==> config.mk <==
export PLATFORM = asap7
export DESIGN_NAME = dma_controller
export DESIGN_NICKNAME = d
export VERILOG_FILES = /design/src/rtl/dma_controller_pkg.sv /design/src/rtl/dma_controller.sv
export SDC_FILE = /design/constraint.sdc
export NUM_CORES = 1
export LEC_CHECK = 0
export BUFFER_PORTS_ARGS = -buffer_cell BUFx4_ASAP7_75t_R
export CAP_MARGIN = 40
export CORE_UTILIZATION = 45
export CORNER = TC
export DETAILED_ROUTE_END_ITERATION = 10
export HOLD_SLACK_MARGIN = 2.0
export PLACE_DENSITY = 0.66
export SYNTH_ARGS = -nofsm -noshare
export SYNTH_HDL_FRONTEND = slang
export SYNTH_SLANG_ARGS = --single-unit
==> constraint.sdc <==
# times in ps, capacitances in fF
create_clock -name clk_i -period 970 [get_ports clk_i]
set_input_delay 145.5 -clock clk_i [delete_from_list [all_inputs] [get_ports clk_i]]
set_output_delay 145.5 -clock clk_i [all_outputs]
set_load 2 [all_outputs]
==> src/rtl/dma_controller_pkg.sv <==
// Shared types and constants for the single-channel memory-to-memory DMA engine.
// Holds the FSM states, the register map, the CTRL/STATUS bit positions and the byte-mask helper.
package dma_controller_pkg;

    typedef enum logic [1:0] {
        IDLE,
        RD,
        CAPT,
        WR
    } dma_state_t;

    // One select per bus device, decoded from the bus address.
    typedef struct packed {
        logic ram;
        logic rom;
        logic uart;
        logic intc;
        logic dma;
    } chip_select_t;

    localparam logic [3:0] DMA_REG_SRC    = 4'd0;
    localparam logic [3:0] DMA_REG_DST    = 4'd1;
    localparam logic [3:0] DMA_REG_LEN    = 4'd2;
    localparam logic [3:0] DMA_REG_CTRL   = 4'd3;
    localparam logic [3:0] DMA_REG_STATUS = 4'd4;
    localparam logic [3:0] DMA_REG_REMAIN = 4'd5;

    localparam int CTRL_START  = 0;
    localparam int CTRL_IRQ_EN = 1;
    localparam int CTRL_ABORT  = 2;
    localparam int CTRL_FILL   = 3;

    localparam int STAT_BUSY    = 0;
    localparam int STAT_DONE    = 1;
    localparam int STAT_ABORTED = 2;

    function automatic logic [31:0] apply_wmask(input logic [31:0] old_val,
                                                input logic [31:0] new_val,
                                                input logic [3:0]  mask);
        logic [31:0] res;
        for (int b = 0; b < 4; b++) begin
            res[b*8 +: 8] = mask[b] ? new_val[b*8 +: 8] : old_val[b*8 +: 8];
        end
        return res;
    endfunction

endpackage

==> src/rtl/dma_controller.sv <==
// Single-channel DMA engine: CPU register window plus an FSM that steals idle shared-bus cycles.
// Optional macro DMA_FILL_EN adds CTRL.FILL: write the SRC value as a constant pattern to LEN words.
module dma_controller
    import dma_controller_pkg::*;
#(
    parameter int LEN_W = 16
) (
    input  logic        clk_i,
    input  logic        reset_ni,
    output logic        interrupt_o,
    input  logic        chip_select_i,
    input  logic [3:0]  addr_i,
    input  logic        read_enable_i,
    output logic [31:0] read_data_o,
    input  logic [31:0] write_data_i,
    input  logic [3:0]  write_mask_i,
    input  logic        cpu_bus_busy_i,
    output logic        m_active_o,
    output logic [31:0] m_addr_o,
    output logic        m_read_enable_o,
    output logic [31:0] m_write_data_o,
    output logic [3:0]  m_write_mask_o,
    input  logic [31:0] m_read_data_i
);

    dma_state_t       state_q, state_d;
    logic [31:0]      src_q, src_d, dst_q, dst_d;
    logic [31:0]      wsrc_q, wsrc_d, wdst_q, wdst_d;
    logic [31:0]      buf_q, buf_d, rdata_q, rdata_d;
    logic [LEN_W-1:0] len_q, len_d, remain_q, remain_d;
    logic             irq_en_q, irq_en_d, done_q, done_d, aborted_q, aborted_d;

    logic        busy, wr_en, ctrl_hit, start, abort, fill;
    logic        rd_go, wr_go;
    logic [31:0] reg_rdata;

    assign busy     = (state_q != IDLE);
    assign wr_en    = chip_select_i && (|write_mask_i);
    assign ctrl_hit = wr_en && (addr_i == DMA_REG_CTRL) && write_mask_i[0];
    assign start    = ctrl_hit && write_data_i[CTRL_START];
    assign abort    = ctrl_hit && write_data_i[CTRL_ABORT];

`ifdef DMA_FILL_EN
    logic fill_q, fill_d;

    always_comb begin
        fill_d = fill_q;
        if (ctrl_hit) fill_d = write_data_i[CTRL_FILL];
    end

    always_ff @(posedge clk_i or negedge reset_ni) begin
        if (!reset_ni) fill_q <= 1'b0;
        else           fill_q <= fill_d;
    end

    assign fill = fill_q;
`else
    assign fill = 1'b0;
`endif

    always_comb begin
        // NOTE: every *_d starts from its held value so no path leaves it unassigned (no latches).
        state_d   = state_q;
        src_d     = src_q;
        dst_d     = dst_q;
        len_d     = len_q;
        wsrc_d    = wsrc_q;
        wdst_d    = wdst_q;
        remain_d  = remain_q;
        buf_d     = buf_q;
        irq_en_d  = irq_en_q;
        done_d    = done_q;
        aborted_d = aborted_q;

        if (wr_en && !busy) begin
            case (addr_i)
                DMA_REG_SRC: src_d = apply_wmask(src_q, write_data_i, write_mask_i) & ~32'h3;
                DMA_REG_DST: dst_d = apply_wmask(dst_q, write_data_i, write_mask_i) & ~32'h3;
                DMA_REG_LEN: len_d = LEN_W'(apply_wmask(32'(len_q), write_data_i, write_mask_i));
                default: ;
            endcase
        end
        if (ctrl_hit) irq_en_d = write_data_i[CTRL_IRQ_EN];
        if (wr_en && (addr_i == DMA_REG_STATUS) && write_mask_i[0]) begin
            if (write_data_i[STAT_DONE])    done_d    = 1'b0;
            if (write_data_i[STAT_ABORTED]) aborted_d = 1'b0;
        end

        case (state_q)
            IDLE: begin
                if (start && !abort) begin
                    wsrc_d    = src_q;
                    wdst_d    = dst_q;
                    remain_d  = len_q;
                    aborted_d = 1'b0;
                    done_d    = (len_q == '0);
                    if (len_q != '0) state_d = fill ? WR : RD;
                end
            end
            RD: if (!cpu_bus_busy_i) state_d = CAPT;
            CAPT: begin
                buf_d   = m_read_data_i;
                state_d = WR;
            end
            WR: begin
                if (!cpu_bus_busy_i) begin
                    wdst_d   = wdst_q + 32'd4;
                    remain_d = remain_q - LEN_W'(1);
                    if (!fill) wsrc_d = wsrc_q + 32'd4;
                    if (remain_q == LEN_W'(1)) begin
                        state_d = IDLE;
                        done_d  = 1'b1;
                    end else begin
                        state_d = fill ? WR : RD;
                    end
                end
            end
            default: state_d = IDLE;
        endcase

        // Abort overrides any completion in the same cycle; counters keep what was moved.
        if (abort && busy) begin
            state_d   = IDLE;
            done_d    = 1'b0;
            aborted_d = 1'b1;
        end
    end

    always_comb begin
        reg_rdata = '0;
        case (addr_i)
            DMA_REG_SRC:    reg_rdata = src_q;
            DMA_REG_DST:    reg_rdata = dst_q;
            DMA_REG_LEN:    reg_rdata = 32'(len_q);
            DMA_REG_CTRL: begin
                reg_rdata[CTRL_IRQ_EN] = irq_en_q;
                reg_rdata[CTRL_FILL]   = fill;
            end
            DMA_REG_STATUS: begin
                reg_rdata[STAT_BUSY]    = busy;
                reg_rdata[STAT_DONE]    = done_q;
                reg_rdata[STAT_ABORTED] = aborted_q;
            end
            DMA_REG_REMAIN: reg_rdata = 32'(remain_q);
            default: ;
        endcase
        rdata_d = (chip_select_i && read_enable_i) ? reg_rdata : '0;
    end

    // NOTE: state flops use non-blocking assignments so every flop samples pre-edge values.
    always_ff @(posedge clk_i or negedge reset_ni) begin
        if (!reset_ni) begin
            state_q   <= IDLE;
            src_q     <= '0;
            dst_q     <= '0;
            len_q     <= '0;
            wsrc_q    <= '0;
            wdst_q    <= '0;
            remain_q  <= '0;
            buf_q     <= '0;
            rdata_q   <= '0;
            irq_en_q  <= 1'b0;
            done_q    <= 1'b0;
            aborted_q <= 1'b0;
        end else begin
            state_q   <= state_d;
            src_q     <= src_d;
            dst_q     <= dst_d;
            len_q     <= len_d;
            wsrc_q    <= wsrc_d;
            wdst_q    <= wdst_d;
            remain_q  <= remain_d;
            buf_q     <= buf_d;
            rdata_q   <= rdata_d;
            irq_en_q  <= irq_en_d;
            done_q    <= done_d;
            aborted_q <= aborted_d;
        end
    end

    // Bus outputs are gated combinationally by cpu_bus_busy_i so the CPU always wins.
    assign rd_go = (state_q == RD) && !cpu_bus_busy_i;
    assign wr_go = (state_q == WR) && !cpu_bus_busy_i;

    assign m_active_o      = rd_go || wr_go;
    assign m_read_enable_o = rd_go;
    assign m_addr_o        = rd_go ? wsrc_q : (wr_go ? wdst_q : 32'd0);
    assign m_write_data_o  = wr_go ? (fill ? wsrc_q : buf_q) : 32'd0;
    assign m_write_mask_o  = wr_go ? 4'hF : 4'h0;
    assign read_data_o     = rdata_q;
    assign interrupt_o     = done_q && irq_en_q;

endmodule

Word-level counts from Yosys, hierarchy flattened
Cells that the tools add are included.
Widths: inputs -> output; s select.
{"block": "totals", "inputBits": 77, "out_inout_bits": 103, "ff_bits": 225, "elab_cells": 112}
{"block": "op_classes", "muxes": 38, "reduce_logical": 37, "n_eq_ne": 15, "addsub": 3}
{"operator": "$mux 32", "count": 8}
{"operator": "$pmux 32 s2", "count": 2}
{"operator": "$pmux 28 s4", "count": 1}
{"operator": "$add 32x3->32 const B", "count": 2}
{"operator": "$reduce_and 3->1", "count": 11}
{"operator": "$mux 16", "count": 2}
{"operator": "$pmux 16 s2", "count": 1}
{"operator": "$eq 16x1->1 const B", "count": 1}
{"operator": "$logic_not 16->1", "count": 1}
{"operator": "$reduce_bool 16->1", "count": 1}
{"operator": "$sub 16x1->16 const B", "count": 1}
{"operator": "$logic_and 1x1->1", "count": 14}
{"operator": "$mux 1", "count": 12}
{"operator": "$ne 3x3->1 const B", "count": 4}
{"operator": "$mux 2", "count": 5}
{"operator": "$eq 4x2->1 const B", "count": 2}
{"operator": "$eq 4x3->1 const B", "count": 2}
{"operator": "$pmux 1 s4", "count": 2}
{"operator": "$pmux 2 s4", "count": 1}
{"operator": "$pmux 1 s5", "count": 1}
{"operator": "$eq 2x2->1 const B", "count": 2}
{"operator": "$eq 4x1->1 const B", "count": 1}
{"operator": "$logic_not 4->1", "count": 1}
{"operator": "$mux 4", "count": 1}
{"operator": "10 further kinds", "count": 14}

Logic depth before layout (Yosys ltp)
Gate-level depths: netlist of run 1.
{"block": "depth", "word_depth": 10, "depth_mapped": 9, "depth_no_buf": 5}

Least setup slack after synthesis of run 1
Ideal clock, no wire load.
{"block": "synth_timing", "path_type": "input-to-output", "startpoint": "input port cpu_bus_busy_i", "endpoint": "output port m_write_data_o[10]", "path_slack_ps": 565.7, "n_path_buf": 2, "t_required_ps": 824.5, "path_stages": 4, "arrival_time_ps": 258.8, "cell_sequence": "OR3x1 BUFx3 BUFx2 NOR2x1"}
{"block": "synth_via", "elab_chain_len": 3}
{"element": "from (decl)", "line": "dma_controller.sv:17", "source": "input logic cpu_bus_busy_i,"}
{"element": "$logic_not 1->1", "line": "dma_controller.sv:183", "source": "assign wr_go = (state_q == WR) && !cpu_bus_busy_i;"}
{"element": "$logic_and 1x1->1", "line": "dma_controller.sv:183"}
{"element": "$mux 32", "line": "dma_controller.sv:188", "source": "assign m_write_data_o = wr_go ? (fill ? wsrc_q : buf_q) : 32'd0;"}
{"element": "to (decl)", "line": "dma_controller.sv:21", "source": "output logic [31:0] m_write_data_o,"}
Every way passes these cells.

Worst setup path after layout of run 1
{"block": "layout_timing", "startpoint": "register state_q[1]", "endpoint": "output port m_addr_o[12]"}
{"block": "layout_via", "elab_chain_len": 4, "word_cells_on_any_way": 6, "cone_classes": "eq/ne: 2; mux: 2; reduce/logical: 2"}
{"element": "from (decl)", "line": "dma_controller.sv:26", "source": "dma_state_t state_q, state_d;"}
{"element": "from (signal assigned)", "line": "dma_controller.sv:166", "source": "state_q <= state_d;"}
{"element": "$eq 2x2->1", "line": "dma_controller.sv:183"}
{"element": "$logic_and 1x1->1", "line": "dma_controller.sv:183"}
{"element": "$mux 32", "line": "dma_controller.sv:187", "source": "assign m_addr_o = rd_go ? wsrc_q : (wr_go ? wdst_q : 32'd0);"}
{"element": "$mux 32 *", "line": "dma_controller.sv:187"}
{"element": "to (decl)", "line": "dma_controller.sv:19", "source": "output logic [31:0] m_addr_o,"}
Mark *: on every way between the ends. The rest lies on a longest branch, timed or not.

==> flow_summary.ini, run 1 <==
[timing]
worst_slew_pin_slew_ps = 288.8
clock_skew_ps = 7.880
clock.fmax_mhz = 1708
rsz0062_at_grt = no
timing.final.crit_share_pct = 60.35
drv_slew = 0
slew_headroom_pct = 9.764
setup_tns_ps = 0
hold_viol = 0
setup_violations = 0
period_minus_slack_ps = 585.4

[worst_setup_path]
timing.rr.start = state_q[1]
regToRegEndpoint = wsrc_q[8]
cp_max_fo = 52
start_kind = flip-flop
arrival_ps = 440
reg2reg_depth = 7
rrSetupSlack_ps = 441
crit_type = flip-flop to output port
required_ps = 825
cp-end-kind = output port

[placed_design]
gp_congestion = 0.5917
io_buffers = 177
place_area_um2 = 207.9
dp_hpwl_um = 3213

[pwr]
worst_ir_drop_vdd_mv = 2.747
internal_power_w = 0.0007762
p_clk_share_pct = 18.0
power_density_nw_per_um2 = 6019
p_leak_nw = 160.7
combPwrFrac_pct = 43.4
net-switching-power_w = 0.0005211
total_power_w = 0.001297
p_seq_share_pct = 38.5
switching_share_pct = 40.16

[detailed_routing]
drt_iter0_drc = 384
via_per_inst = 7.746
totalWireLength_um = 4624
remaining_drc_errors = 0
drtPass1Iterations = 4
postRouteAntennaNets = 0
routedWlPerCell_um = 2.583
vias = 13870

[logic_synthesis]
synth.distinct_cells = 36
postSynthAreaPerCell_um2 = 0.1413
yosys_warnings = 1
synthFlopType = DFFASRHQNx1
synth-seq-area-share_pct = 45.99
synth_area_um2 = 182.2
async_reset_ff_share_pct = 100.0
synthCells = 1289
ys_seq_elements = 221

[run]
maxCapViolCount = 0

[final_layout]
final_nets = 1701
drive_gt1_share_pct = 24.06
syn_to_final_growth_pct = 18.32
antenna_cells = 0
design_area_um2 = 215.6
final_cell_mix = 221 x DFFASRHQNx1, 221 x TIEHIx1, 179 x BUFx4

[cts]
cts-htree-levels = 1
clockBufferDepth = 3
cts_tree = built
ctsHoldBuffers = 0
postCtsSetupRepairBufs = 0
clk_latency_ps = 102
path_clk_slew_ps = 16
numCtsBuffers = 28
cts-root-buf = BUFx4
cts_resized = 0
clock-sinks = 221

[floorplan]
core_area_um2 = 401.4
initial_core_util_pct = 45.39
die_w_um = 22.12
die_y_um = 22.12
io-pin-count = 180
die_area_um2 = 489.3
num_rows = 74

[grt]
grt.total_usage_pct = 11.17
overflow = 0
grt_max_degree = 130
grt_pass1_wl_um = 6952
grt_pass1_vias = 12240

[run_status]
status = finished, final reports clean

[hold_path]
hold_class = input pin to async pin
cell type report:
| class | count | area (um2) |
|---|---|---|
| tap | 148 | 4.316 |
| tie | 223 | 9.754 |
| fill | 2170 | 185.8 |
| inverter | 123 | 5.395 |
| timing repair buffer | 190 | 20.30 |
| multi-input combinational | 837 | 84.83 |
| clock buffer | 48 | 7.188 |
| sequential | 221 | 83.78 |
synth_stat cells, types with 3 or more instances:
library cell	instances	area (um2)
BUFx6f	3	0.4374
NAND2x1	63	5.511
OAI22x1	58	8.456
AND4x1	12	1.225
OR4x1	31	3.164
OAI21x1	17	1.983
AO21x1	170	14.87
OA21x2	63	6.430
OR3x1	46	4.024
NOR2x1	148	12.95
AOI22x1	17	2.479
AOI211x1	4	0.6998
AND3x1	26	2.274
DFFASRHQNx1	221	83.78
OA211x2	38	4.432
OR4x2	5	0.5832
AOI21x1	17	1.983
INVx1	122	5.336
AO22x1	33	4.330
BUFx3	11	0.9623
AND5x1	5	0.5832
AND2x2	33	2.887
AO32x1	18	2.100
BUFx2	92	6.707
OR2x2	11	0.9623
OR5x1	13	1.516
NOR3x1	3	0.4811
how the worst max path moves through the flow:
stage / start / endpoint / slack [ps] / cells after the start
after floorplan: cpu_bus_busy_i / m_write_data_o[10] / 566 / 4
after global placement: cpu_bus_busy_i / wsrc_q[29] / 390 / 8
after detailed placement: cpu_bus_busy_i / wdst_q[28] / 395 / 8
after CTS: state_q[1] / m_addr_o[12] / 383 / 5
after global routing: state_q[1] / m_addr_o[12] / 368 / 5
final: state_q[1] / m_addr_o[12] / 385 / 5
flip-flops by register name (all words and copies together), names as in the netlist:
register and flops:
buf_q 32, irq_en_q 1, remain_q 16, src_q 30, wsrc_q 30, state_q 2, dst_q 30, len_q 16
read_data_o 32, aborted_q 1, done_q 1, wdst_q 30
worst max-delay path, cell delays in order (launching register included):
cell and delay [ps]:
DFFASRHQNx1 101, BUFx6f 58, INVx1 77, NAND2x1 16, OA211x2 41, BUFx4 30
cells by family after synthesis:
logic type | after synthesis | share of synthesized area, %
AO/OA/AOI/OAI | 439 | 26.55
AND/OR/NAND/NOR | 398 | 20.00
other | 2 | 0.04802
flip-flops | 221 | 45.99
buffers and inverters | 229 | 7.411
power groups by stage:
stage / Combinational, W / Sequential, W / Clock [W]
global placement: 0.000550 / 0.000503 / 0
CTS: 0.000560 / 0.000498 / 0.000235
finish: 0.000564 / 0.000500 / 0.000234
detailed placement: 0.000558 / 0.000504 / 0
floorplan: 0.000479 / 0.000469 / 0
global route: 0.000589 / 0.000506 / 0.000246
metrics by stage:
| step | hold WS, ps | cells | util [%] | setup slack (ps) |
|---|---|---|---|---|
| 5_1_grt | 34.43 | 1790 | 53.71 | 368.4 |
| 3_3_place_gp | 62.20 | 1739 | 51.65 | 390.4 |
| 6_report | 42.17 | 1790 | 53.71 | 384.6 |
| 2_1_floorplan | 58.61 | 1510 | - | 565.7 |
| 3_5_place_dp | 62.13 | 1741 | 51.81 | 394.7 |
| 4_1_cts | 51.03 | 1789 | 53.60 | 382.7 |
per-layer routing:
layer  wire length [um]  GRT usage [%]
M4                  579          3.299
M2                 1769          28.21
M7                    0              0
M6                    0              0
M3                 2165          21.56
M5                  110          1.897
(Power assumes the default switching activity.)
==> run 2, diff against run 1 <==
clock period = 570 ps   (was 970 ps; I/O delays follow)
==> run 2 against run 1 <==
Net effect: wire length rose by 2.1%; via count rose by 0.87%; sequential share of layout area barely moved; register-to-register slack got worse by 270 ps; die area did not move; sequential power rose by 70%; clock skew rose by 0.79 ps; core utilization barely moved; global-route usage rose by 0.26 points; setup slack got worse by 330 ps; combinational power rose by 71%; critical path type unchanged; largest power group unchanged.
==> flow_summary.ini, run 2 (synthesis results as in run 1) <==
[run_status]
status = finished, final reports clean

[worst_setup_path]
start_kind = flip-flop
cp_max_fo = 34
rrSetupSlack_ps = 173
timing.rr.start = state_q[1]
arrival_ps = 433
crit_type = flip-flop to output port
cp-startpoint = state_q[0]
regToRegEndpoint = buf_q[31]
cp-end-kind = output port
required_ps = 485
reg2reg_depth = 6

[grt]
grt.total_usage_pct = 11.43
grt_max_degree = 100
grt_pass1_vias = 12350
overflow = 0
grt_pass1_wl_um = 7083

[timing]
setup_tns_ps = 0
clock.fmax_mhz = 1930
hold_viol = 0
setup_violations = 0
slew_headroom_pct = 26.97
rsz0062_at_grt = no
drv_slew = 0
setup_slack_ps = 51.74
clock_skew_ps = 8.669
timing.final.crit_share_pct = 90.92
period_minus_slack_ps = 518.3
worst_slew_pin_slew_ps = 233.7

[pwr]
p_seq_share_pct = 38.3
internal_power_w = 0.001319
net-switching-power_w = 0.0008938
power_density_nw_per_um2 = 10260
worst_ir_drop_vdd_mv = 3.167
combPwrFrac_pct = 43.6
p_leak_nw = 160.4
switching_share_pct = 40.40
p_clk_share_pct = 18.1

[detailed_routing]
totalWireLength_um = 4721
postRouteAntennaNets = 0
drtPass1Iterations = 4
m2Wirelength_um = 1821
wl_m3_um = 2209
drt_iter0_drc = 457
wl_m4_um = 581
vias = 13990
highest_layer = M5
routedWlPerCell_um = 2.627
remaining_drc_errors = 0
via_per_inst = 7.782

[floorplan]
initial_core_util_pct = 45.39
die_w_um = 22.12
core_area_um2 = 401.4
num_rows = 74
die_y_um = 22.12
die_area_um2 = 489.3
io-pin-count = 180

[final_layout]
design_area_um2 = 215.7
multi_input_area_um2 = 84.83
seq_area_um2 = 83.78
drive_gt1_share_pct = 24.38
final_util_pct = 53.75
final_cell_mix = 221 x DFFASRHQNx1, 221 x TIEHIx1, 179 x BUFx4
syn_to_final_growth_pct = 18.42
fillers = 2149
final_nets = 1707
antenna_cells = 0

[placed_design]
place_area_um2 = 207.9
dp_hpwl_um = 3391
place_ws_ps = 168.0
io_buffers = 177
gp_congestion = 0.5840

[cts]
cts_resized = 0
path_clk_slew_ps = 16
cts-htree-levels = 1
clockBufferDepth = 3
postCtsSetupRepairBufs = 0
ctsHoldBuffers = 1
clk_latency_ps = 103
cts-root-buf = BUFx4
clock-sinks = 221
cts_tree = built
numCtsBuffers = 28

[run]
maxCapViolCount = 0

[hold_path]
holdPathEnd = src_q[21]
hold_start = write_data_i[21]
hold_class = input pin to flip-flop
whs_path_depth = 2
## run 2: layer usage
metal | global-route usage [%] | vias to the layer above
M4 | 3.155 | 122
M6 | 0 | 0
M2 | 29.01 | 7891
M1 | - | 4971
M5 | 1.889 | 0
M3 | 22.19 | 1001
M7 | 0 | -
## run 2: worst max-delay path by stage
| stage | slack [ps] | cells after the start | to |
|---|---|---|---|
| 2_1_floorplan | 252 | 8 | wdst_q[27] |
| 3_3_place_gp | 172 | 4 | m_addr_o[25] |
| 3_5_place_dp | 168 | 3 | m_addr_o[27] |
| 4_1_cts | 56 | 3 | m_addr_o[27] |
| 5_1_grt | 33 | 3 | m_addr_o[27] |
| 6_report | 52 | 3 | m_addr_o[25] |
## run 2: stage by stage
stage,total power (W),std cells,hold slack (ps)
2_1_floorplan,0.001613,1510,58.61
3_3_place_gp,0.001802,1745,64.35
3_5_place_dp,0.001809,1745,64.48
4_1_cts,0.002205,1795,6.217
5_1_grt,0.002285,1797,2.003
6_report,0.002212,1797,9.105
## run 2: critical path, stage by stage (launching register included)
cell and delay [ps]:
DFFASRHQNx1 92, NOR2x1 108, OA211x2 86, BUFx4 30
## run 2: power groups by stage
stage,Clock (W),Sequential [W],Combinational [W]
after floorplan,0,0.000797,0.000815
after CTS,0.000402,0.000844,0.000958
after global routing,0.000419,0.000858,0.00101
after global placement,0,0.000853,0.000949
after detailed placement,0,0.000854,0.000955
final,0.000400,0.000848,0.000965
## run 2: cell type report
type / count / area share, %
inverter: 123 / 2.501
timing repair buffer: 196 / 9.475
multi-input combinational: 837 / 39.32
tie: 223 / 4.521
sequential: 221 / 38.83
tap: 148 / 2.000
clock buffer: 49 / 3.352
==> run 3, diff against run 2 <==
CORE_ASPECT_RATIO = 1.5   (was not set)
==> run 3 against run 2 <==
Net effect: global-route usage is 0.11 points higher; maximum frequency is 5.0% higher; design area is 0.68% lower; setup slack better by 25 ps; non-clock buffer count is 1 lower; combinational power hardly changed; core utilization is 0.14 points higher; highest routed layer unchanged.
==> flow_summary.ini, run 3 (synthesis results as in run 1) <==
[timing]
timing.final.crit_share_pct = 86.56
slew_headroom_pct = 24.64
clock_skew_ps = 6.848
clock.fmax_mhz = 2027
worst_slew_pin_slew_ps = 241.1
setup_tns_ps = 0
period_minus_slack_ps = 493.4
rsz0062_at_grt = no
drv_slew = 0
hold_viol = 0
setup_violations = 0

[floorplan]
io-pin-count = 180
die_y_um = 26.64
die_w_um = 18.43
core_area_um2 = 397.6
die_area_um2 = 491.0
num_rows = 90
initial_core_util_pct = 45.82

[cts]
numCtsBuffers = 13
cts-root-buf = BUFx8
ctsHoldBuffers = 0
clockBufferDepth = 3
postCtsSetupRepairBufs = 0
cts_tree = built
cts-htree-levels = 1
cts_resized = 0
clk_latency_ps = 81
clock-sinks = 221
path_clk_slew_ps = 17

[detailed_routing]
totalWireLength_um = 4798
drt_iter0_drc = 309
remaining_drc_errors = 0
via_per_inst = 7.617
postRouteAntennaNets = 0
routedWlPerCell_um = 2.666
vias = 13710
drtPass1Iterations = 4

[worst_setup_path]
start_kind = flip-flop
cpPeakStageDelay_ps = 106
required_ps = 485
slowest_stage = NOR2x1
arrival_ps = 408
crit_type = flip-flop to output port
path_cells = NOR2x1 > OA211x2 > BUFx4
cp-end-kind = output port
cp_max_fo = 34

[grt]
overflow = 0
grt_pass1_wl_um = 7177
grt_max_degree = 98
grt.total_usage_pct = 11.54
grt_pass1_vias = 12250

[run]
maxCapViolCount = 0

[final_layout]
final_cell_mix = 221 x DFFASRHQNx1, 221 x TIEHIx1, 176 x BUFx4
drive_gt1_share_pct = 23.02
antenna_cells = 0
final_nets = 1691
design_area_um2 = 214.3
fin_cells = 1800
syn_to_final_growth_pct = 17.62

[pwr]
power_density_nw_per_um2 = 10050
p_leak_nw = 158.1
worst_ir_drop_vdd_mv = 5.098

[placed_design]
place_area_um2 = 209.2
io_buffers = 177
dp_hpwl_um = 3539
dp.cells = 1779
gp_congestion = 0.5769

[hold_path]
hold_class = input pin to async pin

[run_status]
status = finished, final reports clean
run 3: changes by cell type in the layout (fill, tap and decap cells not counted), sizes merged:
cell / before / now
CKINVDC: 0 / 1
INV: 123 / 125
BUF: 245 / 213
run 3: path summary, 6_finish.rpt:
check / end / cells past startpoint / slack [ps] / startpoint
worst max-delay path: m_addr_o[21] / 3 / 77 / state_q[0]
worst min-delay path: read_data_o[12] / 1 / 5 / reset_ni
worst max register to register: buf_q[25] / 5 / 169 / state_q[1]
worst min register to register: wdst_q[11] / 1 / 65 / wdst_q[11]
max in group asynchronous: dst_q[16] / 2 / 362 / reset_ni
min in group clk_i: len_q[5] / 2 / 33 / write_data_i[5]
run 3: worst max-delay path: cells and delay by family, from the launching register on:
kind	cells	cell delay [ps]
AO/OA/AOI/OAI	1	87
buffers and inverters	1	30
AND/OR/NAND/NOR	1	106
flip-flops	1	92
run 3: metal layers:
layer	wire length, um	share of wire (%)	GRT usage [%]
M4	434	9.0	2.067
M2	1578	33	24.83
M7	0	0	0
M3	2662	55	26.62
M5	122	2.5	2.202
M6	0	0	0
run 3: where the power goes:
part	switching, W	internal, W
logic	0.000513	0.000453
registers	0.000222	0.000636
clock network	0.000158	0.000171
total	0.000893	0.00126
run 3: cell type report:
cell class                 count  area, um2
fill                        2131      183.3
inverter                     123      5.395
tap                          180      5.249
sequential                   221      83.78
timing repair buffer         195      20.21
multi-input combinational    837      84.83
tie                          223      9.754
clock buffer                  18      4.593
clock inverter                 3     0.4811
run 3: through the flow:
stage	hold slack (ps)	worst slack [ps]	utilization [%]	power, W
floorplan	58.61	251.9	-	0.001613
global placement	63.51	175.3	52.62	0.001816
detailed placement	64.20	166.7	52.62	0.001825
CTS	14.53	79.49	53.89	0.002152
global route	4.687	60.98	53.89	0.002222
finish	5.437	76.61	53.89	0.002154
